This run uses the IHP SG13G2 PDK with a modified .lib file. The gates' delay, capacitance and power values were changed, so the results differ from those of the original IHP SG13G2. The other PDK files (.lef, .gds, wire RC) are unchanged.

## config.mk

```make
export PLATFORM = ihp-sg13g2
export DESIGN_NAME = axis_pattern_generator
export DESIGN_NICKNAME = d
export VERILOG_FILES = /design/src/rtl/axis_pattern_generator_pkg.sv /design/src/rtl/axis_pattern_generator_lfsr.sv /design/src/rtl/axis_pattern_generator.sv
export SDC_FILE = /design/constraint.sdc
export NUM_CORES = 1
export LEC_CHECK = 0
export BUFFER_PORTS_ARGS = -buffer_cell sg13g2_buf_2
export CAP_MARGIN = 20
export CORE_UTILIZATION = 50
export DETAILED_ROUTE_END_ITERATION = 7
export LIB_FILES = /design/modified/sg13g2_stdcell_typ_1p20V_25C.lib
export PLACE_DENSITY = 0.74
export SLEW_MARGIN = 10
export SYNTH_ARGS = -nofsm -noshare
export SYNTH_HDL_FRONTEND = slang
export SYNTH_SLANG_ARGS = --single-unit
```

## constraint.sdc

```tcl
create_clock -name clk_i -period 2.6 [get_ports clk_i]
set_clock_uncertainty 0.05 [all_clocks]
set_input_delay 0.78 -clock clk_i [delete_from_list [all_inputs] [get_ports clk_i]]
set_output_delay 0.78 -clock clk_i [all_outputs]
set_load 0.02 [all_outputs]
```

## src/rtl/axis_pattern_generator_pkg.sv

```systemverilog
// Shared encodings and LFSR constants for the AXI-Stream pattern generator.
package axis_pattern_generator_pkg;

    typedef enum logic [1:0] {
        MODE_COUNTER = 2'd0,
        MODE_WALK    = 2'd1,
        MODE_LFSR    = 2'd2,
        MODE_RSVD    = 2'd3
    } mode_e;

    typedef enum logic [1:0] {
        ST_IDLE = 2'd0,
        ST_SEND = 2'd1,
        ST_GAP  = 2'd2
    } state_e;

    localparam logic [31:0] LFSR_TAPS = 32'h8020_0003;
    localparam logic [31:0] LFSR_SEED = 32'h0000_0001;

    // One step of the right-shifting Galois LFSR.
    function automatic logic [31:0] lfsr_step(input logic [31:0] s);
        return s[0] ? ((s >> 1) ^ LFSR_TAPS) : (s >> 1);
    endfunction

endpackage

```

## src/rtl/axis_pattern_generator_lfsr.sv

```systemverilog
// 32-bit Galois LFSR that steps only when advance_i is high.
// Only compiled when AXIS_PATTERN_GENERATOR_LFSR_EN is defined.
`ifdef AXIS_PATTERN_GENERATOR_LFSR_EN
module axis_pattern_generator_lfsr
    import axis_pattern_generator_pkg::*;
(
    input  logic        clk_i,
    input  logic        a_rst_n_i,
    input  logic        advance_i,
    output logic [31:0] state_o
);

    logic [31:0] state_reg;

    always_ff @(posedge clk_i or negedge a_rst_n_i) begin
        if (!a_rst_n_i) begin
            state_reg <= LFSR_SEED;
        end else if (advance_i) begin
            state_reg <= lfsr_step(state_reg);
        end
    end

    assign state_o = state_reg;

endmodule
`endif

```

## src/rtl/axis_pattern_generator.sv

```systemverilog
// AXI-Stream burst pattern generator (counter / walking-one / LFSR data).
// Define AXIS_PATTERN_GENERATOR_LFSR_EN to build the LFSR data mode.
module axis_pattern_generator
    import axis_pattern_generator_pkg::*;
#(
    parameter int AXIS_DATA_WIDTH = 32,
    parameter int MAX_BURST       = 1024,
    parameter int GAP_WIDTH       = 8,
    localparam int LEN_W          = $clog2(MAX_BURST + 1),
    localparam int KEEP_W         = AXIS_DATA_WIDTH / 8
) (
    input  logic                       clk_i,
    input  logic                       a_rst_n_i,
    input  logic                       enable_i,
    input  logic [1:0]                 mode_i,
    input  logic [LEN_W-1:0]           burst_len_i,
    input  logic [GAP_WIDTH-1:0]       gap_i,
    input  logic [KEEP_W-1:0]          last_tkeep_i,
    output logic [AXIS_DATA_WIDTH-1:0] m_axis_tdata_o,
    output logic [KEEP_W-1:0]          m_axis_tkeep_o,
    output logic                       m_axis_tvalid_o,
    output logic                       m_axis_tlast_o,
    input  logic                       m_axis_tready_i,
    output logic                       busy_o,
    output logic [31:0]                pkt_cnt_o
);

    state_e                     state_reg, state_next;
    mode_e                      mode_reg;
    logic [LEN_W-1:0]           len_reg, k_reg, len_clamped;
    logic [GAP_WIDTH-1:0]       gap_reg, gap_cnt_reg;
    logic [KEEP_W-1:0]          last_tkeep_reg;
    logic [31:0]                pkt_cnt_reg;
    logic                       handshake, last_beat, burst_done, can_start, load;
    logic [AXIS_DATA_WIDTH-1:0] cnt_data, walk_data, pattern;

    assign len_clamped = (32'(burst_len_i) > MAX_BURST) ? LEN_W'(MAX_BURST) : burst_len_i;
    assign can_start   = enable_i && (burst_len_i != '0);
    assign handshake   = (state_reg == ST_SEND) && m_axis_tready_i;
    assign last_beat   = (k_reg == len_reg - LEN_W'(1));
    assign burst_done  = handshake && last_beat;

    // State register
    always_ff @(posedge clk_i or negedge a_rst_n_i) begin
        if (!a_rst_n_i) begin
            state_reg <= ST_IDLE;
        end else begin
            state_reg <= state_next;
        end
    end

    // Next state; load marks the edge on which a new burst's configuration is captured
    always_comb begin
        state_next = state_reg;
        load       = 1'b0;
        case (state_reg)
            ST_IDLE: begin
                if (can_start) begin
                    state_next = ST_SEND;
                    load       = 1'b1;
                end
            end
            ST_SEND: begin
                if (burst_done) begin
                    if (!enable_i) begin
                        state_next = ST_IDLE;
                    end else if (gap_reg != '0) begin
                        state_next = ST_GAP;
                    end else if (can_start) begin
                        load = 1'b1;
                    end else begin
                        state_next = ST_IDLE;
                    end
                end
            end
            ST_GAP: begin
                if (gap_cnt_reg == GAP_WIDTH'(1)) begin
                    if (can_start) begin
                        state_next = ST_SEND;
                        load       = 1'b1;
                    end else begin
                        state_next = ST_IDLE;
                    end
                end
            end
            default: state_next = ST_IDLE;
        endcase
    end

    always_ff @(posedge clk_i or negedge a_rst_n_i) begin
        if (!a_rst_n_i) begin
            mode_reg       <= MODE_COUNTER;
            len_reg        <= '0;
            gap_reg        <= '0;
            last_tkeep_reg <= '0;
            k_reg          <= '0;
            gap_cnt_reg    <= '0;
            pkt_cnt_reg    <= '0;
        end else begin
            if (load) begin
                mode_reg       <= mode_e'(mode_i);
                len_reg        <= len_clamped;
                gap_reg        <= gap_i;
                last_tkeep_reg <= last_tkeep_i;
            end
            if (load) begin
                k_reg <= '0;
            end else if (handshake) begin
                k_reg <= last_beat ? '0 : k_reg + LEN_W'(1);
            end
            if (burst_done && (state_next == ST_GAP)) begin
                gap_cnt_reg <= gap_reg;
            end else if (state_reg == ST_GAP) begin
                gap_cnt_reg <= gap_cnt_reg - GAP_WIDTH'(1);
            end
            if (burst_done) begin
                pkt_cnt_reg <= pkt_cnt_reg + 32'd1;
            end
        end
    end

    assign cnt_data  = AXIS_DATA_WIDTH'(k_reg);
    assign walk_data = {{(AXIS_DATA_WIDTH-1){1'b0}}, 1'b1} << (32'(k_reg) % AXIS_DATA_WIDTH);

`ifdef AXIS_PATTERN_GENERATOR_LFSR_EN
    logic [31:0]                lfsr_state;
    logic [AXIS_DATA_WIDTH-1:0] lfsr_data;

    axis_pattern_generator_lfsr u_lfsr (
        .clk_i     (clk_i),
        .a_rst_n_i (a_rst_n_i),
        .advance_i (handshake && (mode_reg == MODE_LFSR)),
        .state_o   (lfsr_state)
    );

    // Replicate the 32-bit state across the bus, truncating the top copy
    for (genvar gi = 0; gi < AXIS_DATA_WIDTH; gi++) begin : g_lfsr_rep
        assign lfsr_data[gi] = lfsr_state[gi % 32];
    end
`endif

    // Outputs derive from registers only, so they stay stable while stalled
    always_comb begin
        case (mode_reg)
            MODE_WALK: pattern = walk_data;
`ifdef AXIS_PATTERN_GENERATOR_LFSR_EN
            MODE_LFSR: pattern = lfsr_data;
`endif
            default:   pattern = cnt_data;
        endcase
        m_axis_tvalid_o = (state_reg == ST_SEND);
        m_axis_tlast_o  = m_axis_tvalid_o && last_beat;
        m_axis_tkeep_o  = m_axis_tvalid_o ? (last_beat ? last_tkeep_reg : '1) : '0;
        m_axis_tdata_o  = m_axis_tvalid_o ? pattern : '0;
        busy_o          = (state_reg != ST_IDLE);
    end

    assign pkt_cnt_o = pkt_cnt_reg;

endmodule

```

## ihp-sg13g2_excerpts/config.mk

```make
# Some lines of ihp-sg13g2/config.mk
# A value set with ?= is a default, which the design's own settings replace.
export DONT_USE_CELLS += \
sg13g2_lgcp_1 \
sg13g2_sighold \
sg13g2_slgcp_1 \
sg13g2_dfrbp_2
export IO_PLACER_V ?= Metal2
export IO_PLACER_H ?= Metal3
export CORE_MARGIN ?= 17.5
export PLACE_DENSITY ?= 0.65
export MIN_ROUTING_LAYER    ?= Metal2
export MAX_ROUTING_LAYER    ?= Metal5
```

## ihp-sg13g2_excerpts/tech.lef

```lef
# Some lines of ihp-sg13g2/lef/sg13g2_tech.lef
LAYER Metal1
  TYPE ROUTING ;
  DIRECTION HORIZONTAL ;
  PITCH 0.42 ;
  WIDTH 0.16 ;
END Metal1
LAYER Metal2
  TYPE ROUTING ;
  DIRECTION VERTICAL ;
  PITCH 0.48 ;
  WIDTH 0.20 ;
END Metal2
LAYER Metal3
  TYPE ROUTING ;
  DIRECTION HORIZONTAL ;
  PITCH 0.42 ;
  WIDTH 0.20 ;
END Metal3
LAYER Metal4
  TYPE ROUTING ;
  DIRECTION VERTICAL ;
  PITCH 0.48 ;
  WIDTH 0.20 ;
END Metal4
LAYER Metal5
  TYPE ROUTING ;
  DIRECTION HORIZONTAL ;
  PITCH 0.42 ;
  WIDTH 0.20 ;
END Metal5
# Some lines of ihp-sg13g2/lef/sg13g2_stdcell.lef
SITE CoreSite
  CLASS CORE ;
  SIZE 0.48 BY 3.78 ;
END CoreSite
```

## ihp-sg13g2_excerpts/setRC.tcl

```tcl
# Some lines of ihp-sg13g2/setRC.tcl
# kohm/um and pF/um, for estimates until the routed wires are extracted.
set_layer_rc -layer Metal2 -resistance 2.53519E-03 -capacitance 1.69121E-04
set_layer_rc -layer Metal3 -resistance 1.54329E-03 -capacitance 1.82832E-04
set_layer_rc -layer Metal4 -resistance 6.31424E-04 -capacitance 1.66454E-04
set_layer_rc -layer Metal5 -resistance 6.84051E-04 -capacitance 8.57431E-05
set_wire_rc -signal -resistance 2.07259E-03 -capacitance 1.73072E-04
set_wire_rc -clock -resistance 2.48603E-03 -capacitance 1.44812E-04
```

## ihp-sg13g2_excerpts/modified/cells.lib

```liberty
/* Modified .lib (not the original IHP SG13G2 values) */
/* Excerpt of the modified library that the flow read. Cells: for some kinds of gate, the type with
   the most total area after synthesis of the first run. Some cells of the worst setup path after
   layout of the first run are included. Delay tables are given for some arcs of that path, cut to
   the rows and columns near its slews and loads. The other tables are samples, cut to their first
   index points. Other cells, attributes and tables are omitted. */
/* /design/modified/sg13g2_stdcell_typ_1p20V_25C.lib (modified) */
library (sg13g2_stdcell_typ_1p20V_25C) {
  delay_model : table_lookup;
  capacitive_load_unit (1,pf);
  leakage_power_unit : "1pW";
  time_unit : "1ns";
  voltage_unit : "1V";
  nom_voltage : 1.2;
  power_lut_template (POWER_7x7ds1) {
    variable_1 : input_transition_time;
    variable_2 : total_output_net_capacitance;
  }
  lu_table_template (TIMING_DELAY_7x7ds1) {
    variable_1 : input_net_transition;
    variable_2 : total_output_net_capacitance;
  }
  power_lut_template (passive_POWER_7x1ds1) {
    variable_1 : input_transition_time;
  }
  cell (sg13g2_a21o_1) {
    area : 12.7008;
    cell_leakage_power : 151.964;
    pin (X) {
      direction : "output";
      function : "((A1*A2)+B1)";
      max_capacitance : 0.3;
      timing () {
        related_pin : "A1";
        timing_sense : positive_unate;
        timing_type : combinational;
        cell_rise (TIMING_DELAY_7x7ds1) {
          index_1 ("0.0186, 0.0966, 0.174");
          index_2 ("0.001, 0.0234, 0.039");
          values ( \
            "0.0589612, 0.110566, 0.142695", \
            "0.0851494, 0.136845, 0.168959", \
            "0.103709, 0.156224, 0.188363" \
          );
        }
      }
    }
    pin (A1) {
      direction : "input";
      capacitance : 0.00323392;
      rise_capacitance : 0.00322488;
      fall_capacitance : 0.00324298;
    }
    pin (A2) {
      direction : "input";
      capacitance : 0.00334073;
      rise_capacitance : 0.00339315;
      fall_capacitance : 0.0032883;
    }
    pin (B1) {
      direction : "input";
      capacitance : 0.00313164;
      rise_capacitance : 0.00320819;
      fall_capacitance : 0.0030551;
    }
  }
  cell (sg13g2_and2_1) {
    area : 9.072;
    cell_leakage_power : 133.482;
    pin (X) {
      direction : "output";
      function : "(A*B)";
      max_capacitance : 0.3;
    }
    pin (A) {
      direction : "input";
      capacitance : 0.00261884;
      rise_capacitance : 0.0026207;
      fall_capacitance : 0.00261696;
    }
    pin (B) {
      direction : "input";
      capacitance : 0.0026122;
      rise_capacitance : 0.00266718;
      fall_capacitance : 0.00255722;
    }
  }
  cell (sg13g2_and3_1) {
    area : 12.7008;
    pin (X) {
      direction : "output";
      function : "(A*B*C)";
      max_capacitance : 0.3;
      timing () {
        related_pin : "C";
        timing_sense : positive_unate;
        timing_type : combinational;
        cell_rise (TIMING_DELAY_7x7ds1) {
          index_1 ("0.0186, 0.0966");
          index_2 ("0.001, 0.0234, 0.039");
          values ( \
            "0.0761948, 0.13196, 0.164598", \
            "0.09768, 0.153928, 0.186494" \
          );
        }
      }
    }
    pin (A) {
      direction : "input";
      capacitance : 0.00261179;
      rise_capacitance : 0.00260446;
      fall_capacitance : 0.00261911;
    }
    pin (B) {
      direction : "input";
      capacitance : 0.00258984;
      rise_capacitance : 0.00263323;
      fall_capacitance : 0.00254646;
    }
    pin (C) {
      direction : "input";
      capacitance : 0.00259815;
      rise_capacitance : 0.00265391;
      fall_capacitance : 0.0025424;
    }
  }
  cell (sg13g2_buf_16) {
    area : 45.36;
    cell_leakage_power : 1537.78;
    pin (X) {
      direction : "output";
      function : "A";
      max_capacitance : 4.8;
    }
    pin (A) {
      direction : "input";
      capacitance : 0.0202894;
      rise_capacitance : 0.0206296;
      fall_capacitance : 0.0199492;
    }
  }
  cell (sg13g2_buf_2) {
    area : 9.072;
    pin (X) {
      direction : "output";
      function : "A";
      max_capacitance : 0.6;
      timing () {
        related_pin : "A";
        timing_sense : positive_unate;
        timing_type : combinational;
        cell_rise (TIMING_DELAY_7x7ds1) {
          index_1 ("0.0186, 0.0966");
          index_2 ("0.001, 0.0468, 0.078");
          values ( \
            "0.0476581, 0.107272, 0.144472", \
            "0.0794821, 0.140015, 0.177174" \
          );
        }
      }
    }
    pin (A) {
      direction : "input";
      capacitance : 0.00311692;
      rise_capacitance : 0.00316897;
      fall_capacitance : 0.00306487;
    }
  }
  cell (sg13g2_dfrbpq_1) {
    area : 48.9888;
    cell_leakage_power : 296.099;
    pin (Q) {
      direction : "output";
      function : "IQ";
      max_capacitance : 0.3;
      timing () {
        related_pin : "CLK";
        timing_sense : non_unate;
        timing_type : rising_edge;
        cell_fall (TIMING_DELAY_7x7ds1) {
          index_1 ("0.0186, 0.0966");
          index_2 ("0.001, 0.0234, 0.039");
          values ( \
            "0.106457, 0.144291, 0.168174", \
            "0.132407, 0.170329, 0.194306" \
          );
        }
      }
    }
    pin (CLK) {
      direction : "input";
      capacitance : 0.00285277;
      rise_capacitance : 0.00305843;
      fall_capacitance : 0.00261283;
      internal_power () {
        rise_power (passive_POWER_7x1ds1) {
          index_1 ("0.0186, 0.0966, 0.174");
          values ( \
            "0.0101631, 0.00980766, 0.00983195" \
          );
        }
      }
    }
    pin (D) {
      direction : "input";
      capacitance : 0.00146221;
      rise_capacitance : 0.00145182;
      fall_capacitance : 0.00147261;
    }
    pin (RESET_B) {
      direction : "input";
      capacitance : 0.00523926;
      rise_capacitance : 0.00524949;
      fall_capacitance : 0.00523073;
    }
    ff (IQ,IQN) {
      clear : "RESET_B'";
      clocked_on : "CLK";
      next_state : "D";
    }
  }
  cell (sg13g2_inv_1) {
    area : 5.4432;
    cell_leakage_power : 42.8422;
    pin (Y) {
      direction : "output";
      function : "!(A)";
      max_capacitance : 0.3;
    }
    pin (A) {
      direction : "input";
      capacitance : 0.00367034;
      rise_capacitance : 0.00373658;
      fall_capacitance : 0.00360411;
    }
  }
  cell (sg13g2_inv_2) {
    area : 7.2576;
    pin (Y) {
      direction : "output";
      function : "!(A)";
      max_capacitance : 0.6;
      timing () {
        related_pin : "A";
        timing_sense : negative_unate;
        timing_type : combinational;
        cell_rise (TIMING_DELAY_7x7ds1) {
          index_1 ("0.0966, 0.174, 0.3294, 0.6408");
          index_2 ("0.001, 0.0468");
          values ( \
            "0.0272674, 0.10264", \
            "0.0334745, 0.129685", \
            "0.0408842, 0.17179", \
            "0.0492182, 0.232517" \
          );
        }
      }
    }
    pin (A) {
      direction : "input";
      capacitance : 0.00726385;
      rise_capacitance : 0.00739379;
      fall_capacitance : 0.00713389;
    }
  }
  cell (sg13g2_mux2_1) {
    area : 18.144;
    cell_leakage_power : 147.803;
    pin (X) {
      direction : "output";
      function : "(!S*A0)+(S*A1)";
      max_capacitance : 0.3;
      timing () {
        related_pin : "A0";
        timing_sense : positive_unate;
        timing_type : combinational;
        cell_rise (TIMING_DELAY_7x7ds1) {
          index_1 ("0.0186, 0.0966, 0.174");
          index_2 ("0.001, 0.0234");
          values ( \
            "0.0816506, 0.154637", \
            "0.118354, 0.191684", \
            "0.14333, 0.217583" \
          );
        }
      }
      internal_power () {
        related_pin : "S";
        rise_power (POWER_7x7ds1) {
          index_1 ("0.0186, 0.0966, 0.174");
          index_2 ("0.001, 0.0234, 0.039");
          values ( \
            "0.00707988, 0.00737675, 0.0073982", \
            "0.00700864, 0.00729045, 0.007336", \
            "0.0069843, 0.00721089, 0.00725894" \
          );
        }
      }
    }
    pin (A0) {
      direction : "input";
      capacitance : 0.00278055;
      rise_capacitance : 0.00282301;
      fall_capacitance : 0.00273808;
    }
    pin (A1) {
      direction : "input";
      capacitance : 0.00288461;
      rise_capacitance : 0.0029269;
      fall_capacitance : 0.00284232;
    }
    pin (S) {
      direction : "input";
      capacitance : 0.00505031;
      rise_capacitance : 0.00509659;
      fall_capacitance : 0.00500403;
    }
  }
  cell (sg13g2_nand2_1) {
    area : 7.2576;
    cell_leakage_power : 95.0574;
    pin (Y) {
      direction : "output";
      function : "!(A*B)";
      max_capacitance : 0.3;
    }
    pin (A) {
      direction : "input";
      capacitance : 0.0031168;
      rise_capacitance : 0.00316185;
      fall_capacitance : 0.00307176;
    }
    pin (B) {
      direction : "input";
      capacitance : 0.00321637;
      rise_capacitance : 0.00334371;
      fall_capacitance : 0.00308902;
    }
  }
  cell (sg13g2_nand2b_1) {
    area : 9.072;
    pin (Y) {
      direction : "output";
      function : "!(!A_N*B)";
      max_capacitance : 0.3;
      timing () {
        related_pin : "A_N";
        timing_sense : positive_unate;
        timing_type : combinational;
        cell_fall (TIMING_DELAY_7x7ds1) {
          index_1 ("0.0186, 0.0966, 0.174");
          index_2 ("0.001, 0.0234, 0.039");
          values ( \
            "0.0670358, 0.169794, 0.238359", \
            "0.101498, 0.204891, 0.27362", \
            "0.122879, 0.22659, 0.295321" \
          );
        }
      }
    }
    pin (A_N) {
      direction : "input";
      capacitance : 0.00242155;
      rise_capacitance : 0.00245387;
      fall_capacitance : 0.00238924;
    }
    pin (B) {
      direction : "input";
      capacitance : 0.0032674;
      rise_capacitance : 0.00339521;
      fall_capacitance : 0.0031396;
    }
  }
  cell (sg13g2_nor2_1) {
    area : 7.2576;
    cell_leakage_power : 67.168;
    pin (Y) {
      direction : "output";
      function : "!(A+B)";
      max_capacitance : 0.3;
      timing () {
        related_pin : "A";
        timing_sense : negative_unate;
        timing_type : combinational;
        cell_rise (TIMING_DELAY_7x7ds1) {
          index_1 ("0.0186, 0.0966, 0.174, 0.3294");
          index_2 ("0.001, 0.0234");
          values ( \
            "0.0276856, 0.114125", \
            "0.043303, 0.134666", \
            "0.0517889, 0.152589", \
            "0.0621752, 0.184116" \
          );
        }
      }
    }
    pin (A) {
      direction : "input";
      capacitance : 0.00377044;
      rise_capacitance : 0.0037351;
      fall_capacitance : 0.00380578;
    }
    pin (B) {
      direction : "input";
      capacitance : 0.00361963;
      rise_capacitance : 0.00371103;
      fall_capacitance : 0.00352822;
    }
  }
  cell (sg13g2_o21ai_1) {
    area : 9.072;
    cell_leakage_power : 150.702;
    pin (Y) {
      direction : "output";
      function : "!((A1+A2)*B1)";
      max_capacitance : 0.3;
      timing () {
        related_pin : "A1";
        timing_sense : negative_unate;
        timing_type : combinational;
        cell_rise (TIMING_DELAY_7x7ds1) {
          index_1 ("0.0186, 0.0966");
          index_2 ("0.001, 0.0234, 0.039");
          values ( \
            "0.0474575, 0.158775, 0.234999", \
            "0.0676973, 0.181783, 0.258207" \
          );
        }
      }
    }
    pin (A1) {
      direction : "input";
      capacitance : 0.00374242;
      rise_capacitance : 0.00384524;
      fall_capacitance : 0.0036396;
    }
    pin (A2) {
      direction : "input";
      capacitance : 0.00370807;
      rise_capacitance : 0.00391557;
      fall_capacitance : 0.00350056;
    }
    pin (B1) {
      direction : "input";
      capacitance : 0.00356269;
      rise_capacitance : 0.00366258;
      fall_capacitance : 0.0034628;
    }
  }
  cell (sg13g2_or2_1) {
    area : 9.072;
    cell_leakage_power : 90.767;
    pin (X) {
      direction : "output";
      function : "(A+B)";
      max_capacitance : 0.3;
      timing () {
        related_pin : "B";
        timing_sense : positive_unate;
        timing_type : combinational;
        cell_fall (TIMING_DELAY_7x7ds1) {
          index_1 ("0.0186, 0.0966, 0.174");
          index_2 ("0.001, 0.0234, 0.039");
          values ( \
            "0.089457, 0.156827, 0.194117", \
            "0.122696, 0.190966, 0.228594", \
            "0.146271, 0.216116, 0.253987" \
          );
        }
      }
    }
    pin (A) {
      direction : "input";
      capacitance : 0.00249344;
      rise_capacitance : 0.00248389;
      fall_capacitance : 0.00250297;
    }
    pin (B) {
      direction : "input";
      capacitance : 0.00232009;
      rise_capacitance : 0.00237245;
      fall_capacitance : 0.00226772;
    }
  }
  cell (sg13g2_xnor2_1) {
    area : 14.5152;
    cell_leakage_power : 151.918;
    pin (Y) {
      direction : "output";
      function : "!(A^B)";
      max_capacitance : 0.3;
      timing () {
        related_pin : "A";
        timing_sense : non_unate;
        timing_type : combinational;
        cell_rise (TIMING_DELAY_7x7ds1) {
          index_1 ("0.0186, 0.0966, 0.174");
          index_2 ("0.001, 0.0234, 0.039");
          values ( \
            "0.0435169, 0.149132, 0.221078", \
            "0.0655502, 0.174866, 0.247103", \
            "0.0792378, 0.197094, 0.269954" \
          );
        }
      }
      internal_power () {
        related_pin : "B";
        rise_power (POWER_7x7ds1) {
          index_1 ("0.0186, 0.0966, 0.174");
          index_2 ("0.001, 0.0234");
          values ( \
            "0.00636373, 0.00633728", \
            "0.00609398, 0.0062201", \
            "0.00609844, 0.00623125" \
          );
        }
      }
    }
    pin (A) {
      direction : "input";
      capacitance : 0.0059591;
      rise_capacitance : 0.00599428;
      fall_capacitance : 0.00592392;
    }
    pin (B) {
      direction : "input";
      capacitance : 0.00539361;
      rise_capacitance : 0.00541619;
      fall_capacitance : 0.00537103;
    }
  }
}
```

# results with the modified .lib
After elaboration in Yosys (flattened, before gate mapping)
Index checks and enable logic that the tools add are counted.
W data, S select, Z words.
{ "op_classes": {"addsub": 4, "order_cmp": 1, "eq_ne": 6, "n_shift": 1, "muxes": 24, "reduce_logical": 11} }
{ "ops": {"columns": ["operator", "count"], "rows": [
  ["$mux W32", 2],
  ["$mux W11", 4],
  ["$add A32 B1 Y32 const B", 1],
  ["$shl A1 B5 Y32 const A", 1],
  ["$mux W8", 2],
  ["$mux W2", 6],
  ["$add A11 B1 Y11 const B", 1],
  ["$eq A11 B11 Y1", 1],
  ["$gt A11 B11 Y1 const B", 1],
  ["$reduce_bool A11 Y1", 1],
  ["$sub A11 B1 Y11 const B", 1],
  ["$eq A8 B1 Y1 const B", 1],
  ["$mux W4", 2],
  ["$reduce_bool A8 Y1", 1],
  ["$sub A8 B1 Y8 const B", 1],
  ["$mux W1", 6],
  ["$pmux W2 S3", 1],
  ["$reduce_bool A2 Y1", 3],
  ["$logic_and A1 B1 Y1", 5],
  ["$eq A2 B1 Y1 const B", 2],
  ["$eq A2 B2 Y1 const B", 2],
  ["$pmux W1 S3", 1],
  ["$logic_not A2 Y1", 1]
]} }
{ "totals": {"ff_bits": 78, "input_bits": 29} }

Depth between registers and ports, before layout
Gate-level depths: netlist of the first run.
{ "depth": {"depth_word": 10, "depth_mapped": 11, "mapped_depth_nobuf": 7} }

Worst setup path after synthesis of the first run
Ideal clock, no wire load.
{ "synth_path": {"kind": "flip-flop to output port", "startpoint": "reg state_reg[1]", "endpoint": "out m_axis_tdata_o[16]", "arrival_ns": 0.994, "setup_slack_ns": 0.776, "path_stages_with_launch": 10, "path_cell_list": "dfrbpq_1 -> nand2b_1 -> buf_2 -> inv_2 -> and3_1 -> buf_1 -> nand2_1 -> or2_1 -> buf_1 -> nor2_1"} }
{ "synth_between": {"elab_chain_cells": 2} }
{ "synth_rtl": {"columns": ["element", "line_no", "rtl"], "rows": [
  ["start: declaration", "axis_pattern_generator.sv:28", "state_e state_reg, state_next;"],
  ["start signal: assignment", "axis_pattern_generator.sv:48", "state_reg <= state_next;"],
  ["$eq A2 B1 Y1", "axis_pattern_generator.sv:151", "m_axis_tvalid_o = (state_reg == ST_SEND);"],
  ["net m_axis_tvalid_o", "axis_pattern_generator.sv:21", "output logic m_axis_tvalid_o,"],
  ["$mux W32", "axis_pattern_generator.sv:154", "m_axis_tdata_o = m_axis_tvalid_o ? pattern : '0;"],
  ["end: declaration", "axis_pattern_generator.sv:19", "output logic [AXIS_DATA_WIDTH-1:0] m_axis_tdata_o,"]
]} }
The timed path passes the listed nets, and every way through them passes these cells.

Worst setup path in the final report of the first run
{ "layout_path": {"startpoint": "reg state_reg[1]", "endpoint": "out m_axis_tdata_o[18]"} }
{ "layout_between": {"elab_chain_cells": 2} }
{ "layout_rtl": {"columns": ["element", "line_no"], "rows": [
  ["$eq A2 B1 Y1", "axis_pattern_generator.sv:151"],
  ["$mux W32", "axis_pattern_generator.sv:154"]
]} }
Every way passes these cells.

The excerpt's cells in the synthesized netlist of the first run
{ "synth_cell_usage": {"columns": ["cell", "count", "total_area_um2"], "rows": [
  ["dfrbpq_1", 78, 3821.1],
  ["xnor2_1", 35, 508.0],
  ["mux2_1", 24, 435.5],
  ["nor2_1", 38, 275.8],
  ["nand2_1", 35, 254.0],
  ["o21ai_1", 19, 172.4],
  ["a21o_1", 12, 152.4],
  ["and2_1", 15, 136.1],
  ["buf_16", 3, 136.1],
  ["and3_1", 8, 101.6],
  ["nand2b_1", 11, 99.8],
  ["inv_1", 12, 65.3],
  ["buf_2", 6, 54.4],
  ["or2_1", 6, 54.4],
  ["inv_2", 1, 7.3],
  ["types not in the excerpt (20)", 156, 1694.6],
  ["all cells", 459, 7968.8]
]} }

Slew, load and delay along the final worst setup path of the first run
Extracted parasitics: loads include the wires, and delays are computed at the effective capacitance, not at the whole load.
{ "layout_launch": {"kind": "flip-flop to output port", "launch_clock_arrival_ns": 0.2957} }
{ "layout_path_arcs": {"columns": ["cell", "arc", "edge_in_out", "input_wire_delay_ns", "input_transition_ns", "fanout", "load_cap_pF", "arc_delay_ns"], "rows": [
  ["dfrbpq_1", "CLK->Q", "rise->fall", 0.0000, 0.0286, 4, 0.0142, 0.1320],
  ["nand2b_1", "A_N->Y", "fall->fall", 0.0001, 0.0356, 6, 0.0345, 0.2259],
  ["inv_2", "A->Y", "fall->rise", 0.0006, 0.2187, 7, 0.0325, 0.1083],
  ["and3_1", "C->X", "rise->rise", 0.0004, 0.0932, 4, 0.0184, 0.1402],
  ["nand2_1", "B->Y", "rise->fall", 0.0002, 0.0666, 5, 0.0235, 0.1615],
  ["or2_1", "B->X", "fall->fall", 0.0003, 0.1657, 6, 0.0271, 0.2222],
  ["nor2_1", "A->Y", "fall->rise", 0.0004, 0.1016, 1, 0.0053, 0.0616],
  ["buf_2", "A->X", "rise->rise", 0.0000, 0.0554, 1, 0.0223, 0.0905]
]} }
{ "layout_path_end": {"arrival_ns": 1.4401, "t_required_ns": 1.7700, "setup_slack_ns": 0.3299} }

# results with the modified .lib
==> impl_metrics.ini, run 1 <==
[die]
dieArea_um2 = 26000
taps = 0
ioPinCount = 100
die_w_um = 161.2
initial_utilization_pct = 50.80
rows = 33
core_um2 = 15690
fp.dieH_um = 161.2

[logic_synthesis]
syn-num-nets = 488
synth_common_cells = dfrbpq_1 (78), nor2_1 (38), nand2_1 (35), xnor2_1 (35), nor2b_1 (30)
synth_top_area_cell = dfrbpq_1
synth_seq_cells = 78
ys_warn_count = 1
syn_inst = 459
syn_area_um2 = 7969
synth.area.top_cells = dfrbpq_1 (48%), xnor2_1 (6.4%), mux2_1 (5.5%), nor2_1 (3.5%), nor2b_1 (3.4%)
yosysMostFrequentCell = dfrbpq_1
syn_avg_cell_area_um2 = 17.36
yosysTopAreaCellShare_pct = 47.95
ys_types = 35
synth_seq_area_share_pct = 47.95
synth_ff_type = dfrbpq_1

[timing]
rsz0062_at_grt = no
drv_slew = 0
fmax_mhz = 440.5
finalCritPeriodShare_pct = 87.31
finalHoldViolCount = 0
drv_fanout = 1
finalSetupViolCount = 0
worstMarginPinSlew_ns = 0.3469
tns_ns = 0
fin_crit_ns = 2.270
slew-limit-headroom_pct = 86.17

[finish]
area_delta_synth_final_pct = 13.66
largest_reg_flops = 32
n_antenna_cell = 0
drive_gt1_share_pct = 21.49
fillCellCount = 856
nets = 606

[worst_hold_path]
hold_path.startpoint = pkt_cnt_o[31]
worst_hold_path.num_cells = 1
holdPathEnd = pkt_cnt_o[31]
hold_class = reg -> reg

[route]
drtAntennaViolNets = 0
wl_per_cell_um = 25.63
drc = 0
first_iter_violations = 127
drtPass1Iterations = 4
wl_mm = 14.79
avgViaCountPerCell = 6.146
num_vias = 3546

[power]
pwr-share-clk_pct = 24.4
p_per_area_nw_per_um2 = 426.6
total_power_uw = 3864
vdd_drop_max_uv = 4627
leakagePower_uw = 0.3808
power.internal_uw = 2867
power_frac_comb_pct = 23.6
switching_share_pct = 25.78
power.switching_uw = 996.0
p_seq_share_pct = 52.0

[worst_setup_path]
critical_path_required_ns = 1.77
reg2reg_slack_ns = 0.82
path_max_fanout = 7
crit_type = reg -> out
r2r-start = len_reg[0]
cp_cell_sequence = nand2b_1, inv_2, and3_1, nand2_1, or2_1, nor2_1, buf_2
worstPathArrival_ns = 1.44
max_stage_delay_ns = 0.23
reg2reg_depth = 10
cp-end-kind = output port
r2r-end = pkt_cnt_o[11]
slowest_stage = nand2b_1
startpoint_type = flop

[global_routing]
grt_pass1_vias = 3676
grt-ovfl-total = 0
antenna_found_initial = 0
grt_max_degree = 17
grt_use_total_pct = 7.775
use_metal2_pct = 21.29
metal4_usage_pct = 0
grt.busiest_layer = Metal2
grt_use_metal3_pct = 11.04
grt_pass1_wl_mm = 23.25

[outcome]
violations = fanout limit
status = complete, but fails checks

[cts]
hold_buffers = 0
clock-sinks = 78
cts_buffer_depth = 2
htree_levels = 4
cts_root_buf = buf_4
clock_latency_ns = 0.30
cts_resized = 0
cts_tree = built
path_clk_slew_ns = 0.03
cts_setup_buffers = 0
cts_made_buffers = 17

[place]
hpwl_mm = 11.74
place.port_buffers = 99
place.gp.congestion = 0.5115

[job]
max-cap-violations = 0
[cell type report]
type	count	area, um^2	share of cell area (%)
repair buffers	130	1125	12.42
clock buffers	19	410.1	4.527
flip-flops and latches	78	3821	42.19
inverters	13	72.58	0.8013
multi-input cells	337	3629	40.06
[per-layer routing]
metal	wire length [um]	part of all wire [%]	up-vias
Metal2	8671	59	1634
Metal1	-	-	1851
Metal3	5804	39	61
Metal5	0	0	-
Metal4	311	2.1	0
[layout by cell type, fill, tap and decap left out, types with 8 or more instances in the layout]
cell,netlist,layout
nor4_1,15,15
a21oi_1,13,13
nor2b_1,30,30
nand2b_1,11,11
xor2_1,18,18
and2_1,15,15
mux2_1,24,24
buf_8,5,16
inv_1,12,12
and3_1,8,8
o21ai_1,19,19
a21o_1,12,12
dfrbpq_1,78,78
nand2_1,35,35
buf_1,15,30
xnor2_1,35,35
buf_2,6,102
nor3_1,12,12
nand3_1,19,19
nor2_1,38,38
nand4_1,11,11
[how the worst max path moves through the flow]
stage,startpoint,end,slack [ns],cells after the start
2_1_floorplan,state_reg[1],m_axis_tdata_o[16],0.78,9
3_3_place_gp,m_axis_tready_i,pkt_cnt_o[11],0.60,9
3_5_place_dp,m_axis_tready_i,pkt_cnt_o[11],0.53,9
4_1_cts,state_reg[1],m_axis_tdata_o[18],0.31,7
5_1_grt,state_reg[1],m_axis_tdata_o[16],0.19,7
6_report,state_reg[1],m_axis_tdata_o[18],0.33,7
[cells by family (layout without fill, tap and decap cells)]
| family | Yosys count | count (layout) | share of synthesized area, % |
|---|---|---|---|
| flops | 78 | 78 | 47.95 |
| compound gates | 49 | 49 | 6.374 |
| buf+inv | 44 | 162 | 6.512 |
| simple gates | 211 | 211 | 24.04 |
| mux | 24 | 24 | 5.465 |
| xor+xnor | 53 | 53 | 9.654 |
[worst max-delay path: cells and delay by family (launching register included)]
| family | cells | cell delay [ns] |
|---|---|---|
| simple gates | 5 | 0.81 |
| buf+inv | 2 | 0.20 |
| flops | 1 | 0.13 |
[stage by stage]
stage / cell area (um^2) / hold slack [ns] / cells / setup WS (ns) / utilization [%]
after global placement: 8647 / 0.1360 / 558 / 0.6001 / 55.12
after global routing: 9057 / 0.1493 / 577 / 0.1864 / 57.74
after CTS: 9057 / 0.1443 / 577 / 0.3144 / 57.74
after floorplan: 7969 / 0.1487 / 459 / 0.7759 / -
final: 9057 / 0.1417 / 577 / 0.3299 / 57.74
after detailed placement: 8647 / 0.1395 / 558 / 0.5256 / 55.12
[power groups by stage]
stage	Combinational (uW)	Sequential, uW	Clock [uW]
3_3_place_gp	883	2010	0
5_1_grt	1010	2040	1010
4_1_cts	913	2010	959
3_5_place_dp	905	2020	0
6_report	912	2010	941
2_1_floorplan	736	1970	0
(Power assumes the default switching activity.)
==> run 2, diff against run 1 <==
- CAP_MARGIN: 20 -> 0
- CORE_UTILIZATION: 50 -> 56
- PLACE_DENSITY: 0.74 -> 0.81
# results with the modified .lib
==> run 2 against run 1 <==
Combinational power decreased by 2%. Hold slack is essentially flat. Total power down 0.35%. Sequential power hardly changed. Sequential share of layout area about the same. The flow still finishes with violations (fanout limit).
==> impl_metrics.ini, run 2 (synthesis gave the netlist of run 1 again) <==
[finish]
n_antenna_cell = 0
final_common_cell = buf_2
layoutNonFillerInstCount = 577
fillCellCount = 698
layout_common_cells = buf_2 (103), dfrbpq_1 (78), nor2_1 (38)
drive_gt1_share_pct = 21.66
area_delta_synth_final_pct = 13.68
stdcell_area_um2 = 9059
nets = 606
largest_reg_flops = 32

[power]
total_power_uw = 3850
vdd_drop_max_uv = 11340
power.switching_uw = 985.4
p_seq_share_pct = 52.5
switching_share_pct = 25.59
p_per_area_nw_per_um2 = 425.0
power.internal_uw = 2865
power_frac_comb_pct = 23.3
leakagePower_uw = 0.2918
pwr-share-clk_pct = 24.3

[cts]
cts_tree = built
cts_made_buffers = 17
hold_buffers = 0
cts_buffer_depth = 2
path_clk_slew_ns = 0.03
htree_levels = 4
cts_resized = 0
cts_setup_buffers = 0
clock_latency_ns = 0.30
clock-sinks = 78
cts_root_buf = buf_4

[outcome]
violations = fanout limit
status = complete, but fails checks

[timing]
fmax_mhz = 442.6
setup_slack_ns = 0.3408
finalCritPeriodShare_pct = 86.89
fin_crit_ns = 2.259
finalSetupViolCount = 0
drv_slew = 0
finalHoldViolCount = 0
rsz0062_at_grt = no
slew-limit-headroom_pct = 77.64
worstMarginPinSlew_ns = 0.5606
drv_fanout = 1
tns_ns = 0

[worst_setup_path]
startpoint_type = flop
slowest_stage = nand2b_1
reg2reg_depth = 10
r2r-start = len_reg[1]
path_max_fanout = 7
r2r-end = pkt_cnt_o[3]
reg2reg_slack_ns = 0.82
critical_path_required_ns = 1.77
cp-end-kind = output port
max_stage_delay_ns = 0.22
crit_type = reg -> out
cp_cell_sequence = nand2b_1, inv_2, and3_1, nand2_1, or2_1, nor2_1, buf_2
worstPathArrival_ns = 1.43

[route]
drtPass1Iterations = 4
drtAntennaViolNets = 0
first_iter_violations = 210
drc = 0
num_vias = 3531
avgViaCountPerCell = 6.120
wl_mm = 14.58
wl_per_cell_um = 25.27

[place]
place_inst = 558
dpl_worst_slack_ns = 0.5088
placed_area_um2 = 8649
place.port_buffers = 99
place.gp.congestion = 0.5025
hpwl_mm = 11.66

[global_routing]
grt_max_degree = 17
antenna_found_initial = 0
grt-ovfl-total = 0
grt_pass1_vias = 3588
grt_use_total_pct = 8.321
grt_pass1_wl_mm = 22.85

[worst_hold_path]
holdPathEnd = pkt_cnt_o[31]
hold_class = reg -> reg
worst_hold_path.num_cells = 1
hold_path.startpoint = pkt_cnt_o[31]

[job]
max-cap-violations = 0

[die]
dieArea_um2 = 23810
core_um2 = 13890
die_w_um = 154.3
rows = 31
ioPinCount = 100
fp.dieH_um = 154.3
taps = 0
initial_utilization_pct = 57.36
[run 2: area by class of cell]
type | instances | area [um^2] | area share (%)
timing repair buffer | 130 | 1127 | 12.44
clock buffer | 19 | 410.1 | 4.526
multi-input combinational | 337 | 3629 | 40.06
inverter | 13 | 72.58 | 0.8011
sequential | 78 | 3821 | 42.18
[run 2: worst max path at each step]
| stage | startpoint | endpoint | slack (ns) | cells after the start |
|---|---|---|---|---|
| 2_1_floorplan | state_reg[1] | m_axis_tdata_o[16] | 0.78 | 9 |
| 3_3_place_gp | m_axis_tready_i | pkt_cnt_o[6] | 0.58 | 9 |
| 3_5_place_dp | m_axis_tready_i | pkt_cnt_o[3] | 0.51 | 9 |
| 4_1_cts | state_reg[1] | m_axis_tdata_o[25] | 0.34 | 7 |
| 5_1_grt | state_reg[1] | m_axis_tdata_o[24] | 0.18 | 7 |
| 6_report | state_reg[1] | m_axis_tdata_o[25] | 0.34 | 7 |
[run 2: power groups by stage]
| stage | clock network (uW) | registers [uW] | logic (uW) |
|---|---|---|---|
| 6_report | 935 | 2020 | 896 |
| 5_1_grt | 995 | 2050 | 980 |
| 3_5_place_dp | 0 | 2030 | 887 |
| 4_1_cts | 953 | 2020 | 896 |
| 3_3_place_gp | 0 | 2020 | 858 |
| 2_1_floorplan | 0 | 1970 | 736 |
[run 2: critical path, delay by kind of cell, from the launching register on]
kind	cells	cell delay, ns
buf+inv	2	0.20
flops	1	0.13
simple gates	5	0.80
[run 2: stage by stage]
step	utilization [%]	hold WS (ns)
after floorplan	-	0.1487
after global placement	62.26	0.1362
after detailed placement	62.26	0.1379
after CTS	65.21	0.1435
after global routing	65.21	0.1586
final	65.21	0.1418
[run 2: metal layers]
layer   GRT usage (%)  routed length, um  up-vias
Metal1              -                  -     1848
Metal2          23.67               8614     1598
Metal3          11.11               5475       85
Metal4        0.05773                489        0
Metal5              0                  0        -
==> run 3, diff against run 2 <==
- PLACE_DENSITY: 0.81 -> 0.9
- SETUP_SLACK_MARGIN: default -> 0.5
- clock period: 2.6 -> 2.4 ns (I/O delays scaled with it)
# results with the modified .lib
==> run 3 against run 2 <==
The flow still finishes with violations (fanout limit). Register-to-register slack worse by 0.57 ns. Sequential power up 9%. Routed wire length up 31%. Critical path type is now reg -> reg.
==> impl_metrics.ini, run 3 (synthesis gave the netlist of run 1 again) <==
[outcome]
status = complete, but fails checks
violations = fanout limit

[power]
leakagePower_uw = 0.2777
vdd_drop_max_uv = 4683
total_power_uw = 4681
p_per_area_nw_per_um2 = 449.3

[global_routing]
grt_pass1_wl_mm = 24.55
antenna_found_initial = 0
grt_pass1_vias = 3781
grt_max_degree = 17
grt-ovfl-total = 0
grt_use_total_pct = 8.924

[cts]
path_clk_slew_ns = 0.03
cts_tree = built
hold_buffers = 0
cts_made_buffers = 17
htree_levels = 4
cts_buffer_depth = 2
cts_root_buf = buf_4
clock-sinks = 78
clock_latency_ns = 0.30

[timing]
rsz0062_at_grt = yes
finalCritPeriodShare_pct = 89.45
drv_fanout = 1
tns_ns = 0
finalSetupViolCount = 0
finalHoldViolCount = 0
worstMarginPinSlew_ns = 0.4060
drv_slew = 0
slew-limit-headroom_pct = 83.81
fmax_mhz = 465.8
fin_crit_ns = 2.147

[place]
hpwl_mm = 11.85
placed_area_um2 = 8649
place.port_buffers = 99
place_inst = 558
place.gp.congestion = 0.4995

[finish]
largest_reg_flops = 32
stdcell_area_um2 = 10420
drive_gt1_share_pct = 35.43
nets = 664
layoutNonFillerInstCount = 635
n_antenna_cell = 0
final_common_cell = buf_2
layout_common_cells = buf_2 (102), dfrbpq_1 (66), buf_1 (51)
area_delta_synth_final_pct = 30.72

[route]
drtPass1Iterations = 5
wl_mm = 19.04
num_vias = 4149
first_iter_violations = 384
drc = 0
wl_per_cell_um = 29.98
drtAntennaViolNets = 0
avgViaCountPerCell = 6.534

[worst_hold_path]
hold_class = reg -> reg

[die]
core_um2 = 13890
taps = 0
rows = 31
initial_utilization_pct = 57.36
fp.dieH_um = 154.3
die_w_um = 154.3
ioPinCount = 100
dieArea_um2 = 23810

[worst_setup_path]
startpoint_type = flop
crit_type = reg -> reg
critical_path_required_ns = 2.57
cp-end-kind = flop
path_max_fanout = 5
cp_cell_sequence = xor2_1, mux2_1, nand3_1, a221oi_1, buf_1, buf_2, buf_2, buf_1, buf_1, buf_1, buf_1, buf_1, buf_1, buf_2, and3_2, buf_8, a21o_2, buf_8, buf_1, mux2_1
cp_top_family = buffers and inverters
path_common_cell = buf_1
worstPathArrival_ns = 2.32
max_stage_delay_ns = 0.17
slowest_stage = a221oi_1
path_buf_inv = 13

[job]
max-cap-violations = 0
==> run 3: per-stage QoR <==
| step | hold WS (ns) | util [%] | worst slack, ns |
|---|---|---|---|
| 2_1_floorplan | 0.1487 | - | 0.6359 |
| 3_3_place_gp | 0.1368 | 62.26 | 0.5021 |
| 3_5_place_dp | 0.1420 | 62.26 | 0.4165 |
| 4_1_cts | 0.1498 | 66.93 | 0.3543 |
| 5_1_grt | 0.1565 | 74.98 | 0.1477 |
| 6_report | 0.1413 | 74.98 | 0.2532 |
==> run 3: timing repair <==
action / CTS / global route
setup buffers: 21 / 37
resized for setup: 20 / 119
endpoints found under the setup margin: 37 / 109
pin swaps: 6 / 47
==> run 3: area by class of cell <==
cell class                 count  area [um^2]
multi-input combinational    337         3874
sequential                    78         3843
clock buffer                  19        410.1
timing repair buffer         188         2214
inverter                      13        76.20
fill                         500         3476
==> run 3: path summary, 6_finish.rpt <==
| kind | from | endpoint | slack [ns] | depth (start not counted) |
|---|---|---|---|---|
| worst max-delay path | k_reg[8] | len_reg[0] | 0.25 | 20 |
| worst min-delay path | pkt_cnt_o[31] | pkt_cnt_o[31] | 0.14 | 1 |
| worst max register to register | k_reg[8] | len_reg[0] | 0.25 | 20 |
| worst min register to register | pkt_cnt_o[31] | pkt_cnt_o[31] | 0.14 | 1 |
| max in group asynchronous | a_rst_n_i | k_reg[6] | 1.27 | 3 |
| min in group asynchronous | a_rst_n_i | gap_cnt_reg[6] | 0.54 | 1 |
==> run 3: power by group <==
part,internal (uW),switching (uW),total (uW)
combinational,728,715,1440
clock,668,356,1020
sequential,2000,216,2210
==> run 3: metal layers <==
metal	global-route usage [%]	wire length [um]	share of wire [%]	up-vias
Metal3	12.39	7229	38	221
Metal5	0	0	0	-
Metal2	24.73	10330	54	1966
Metal4	0.09621	1475	7.7	0
Metal1	-	-	-	1962
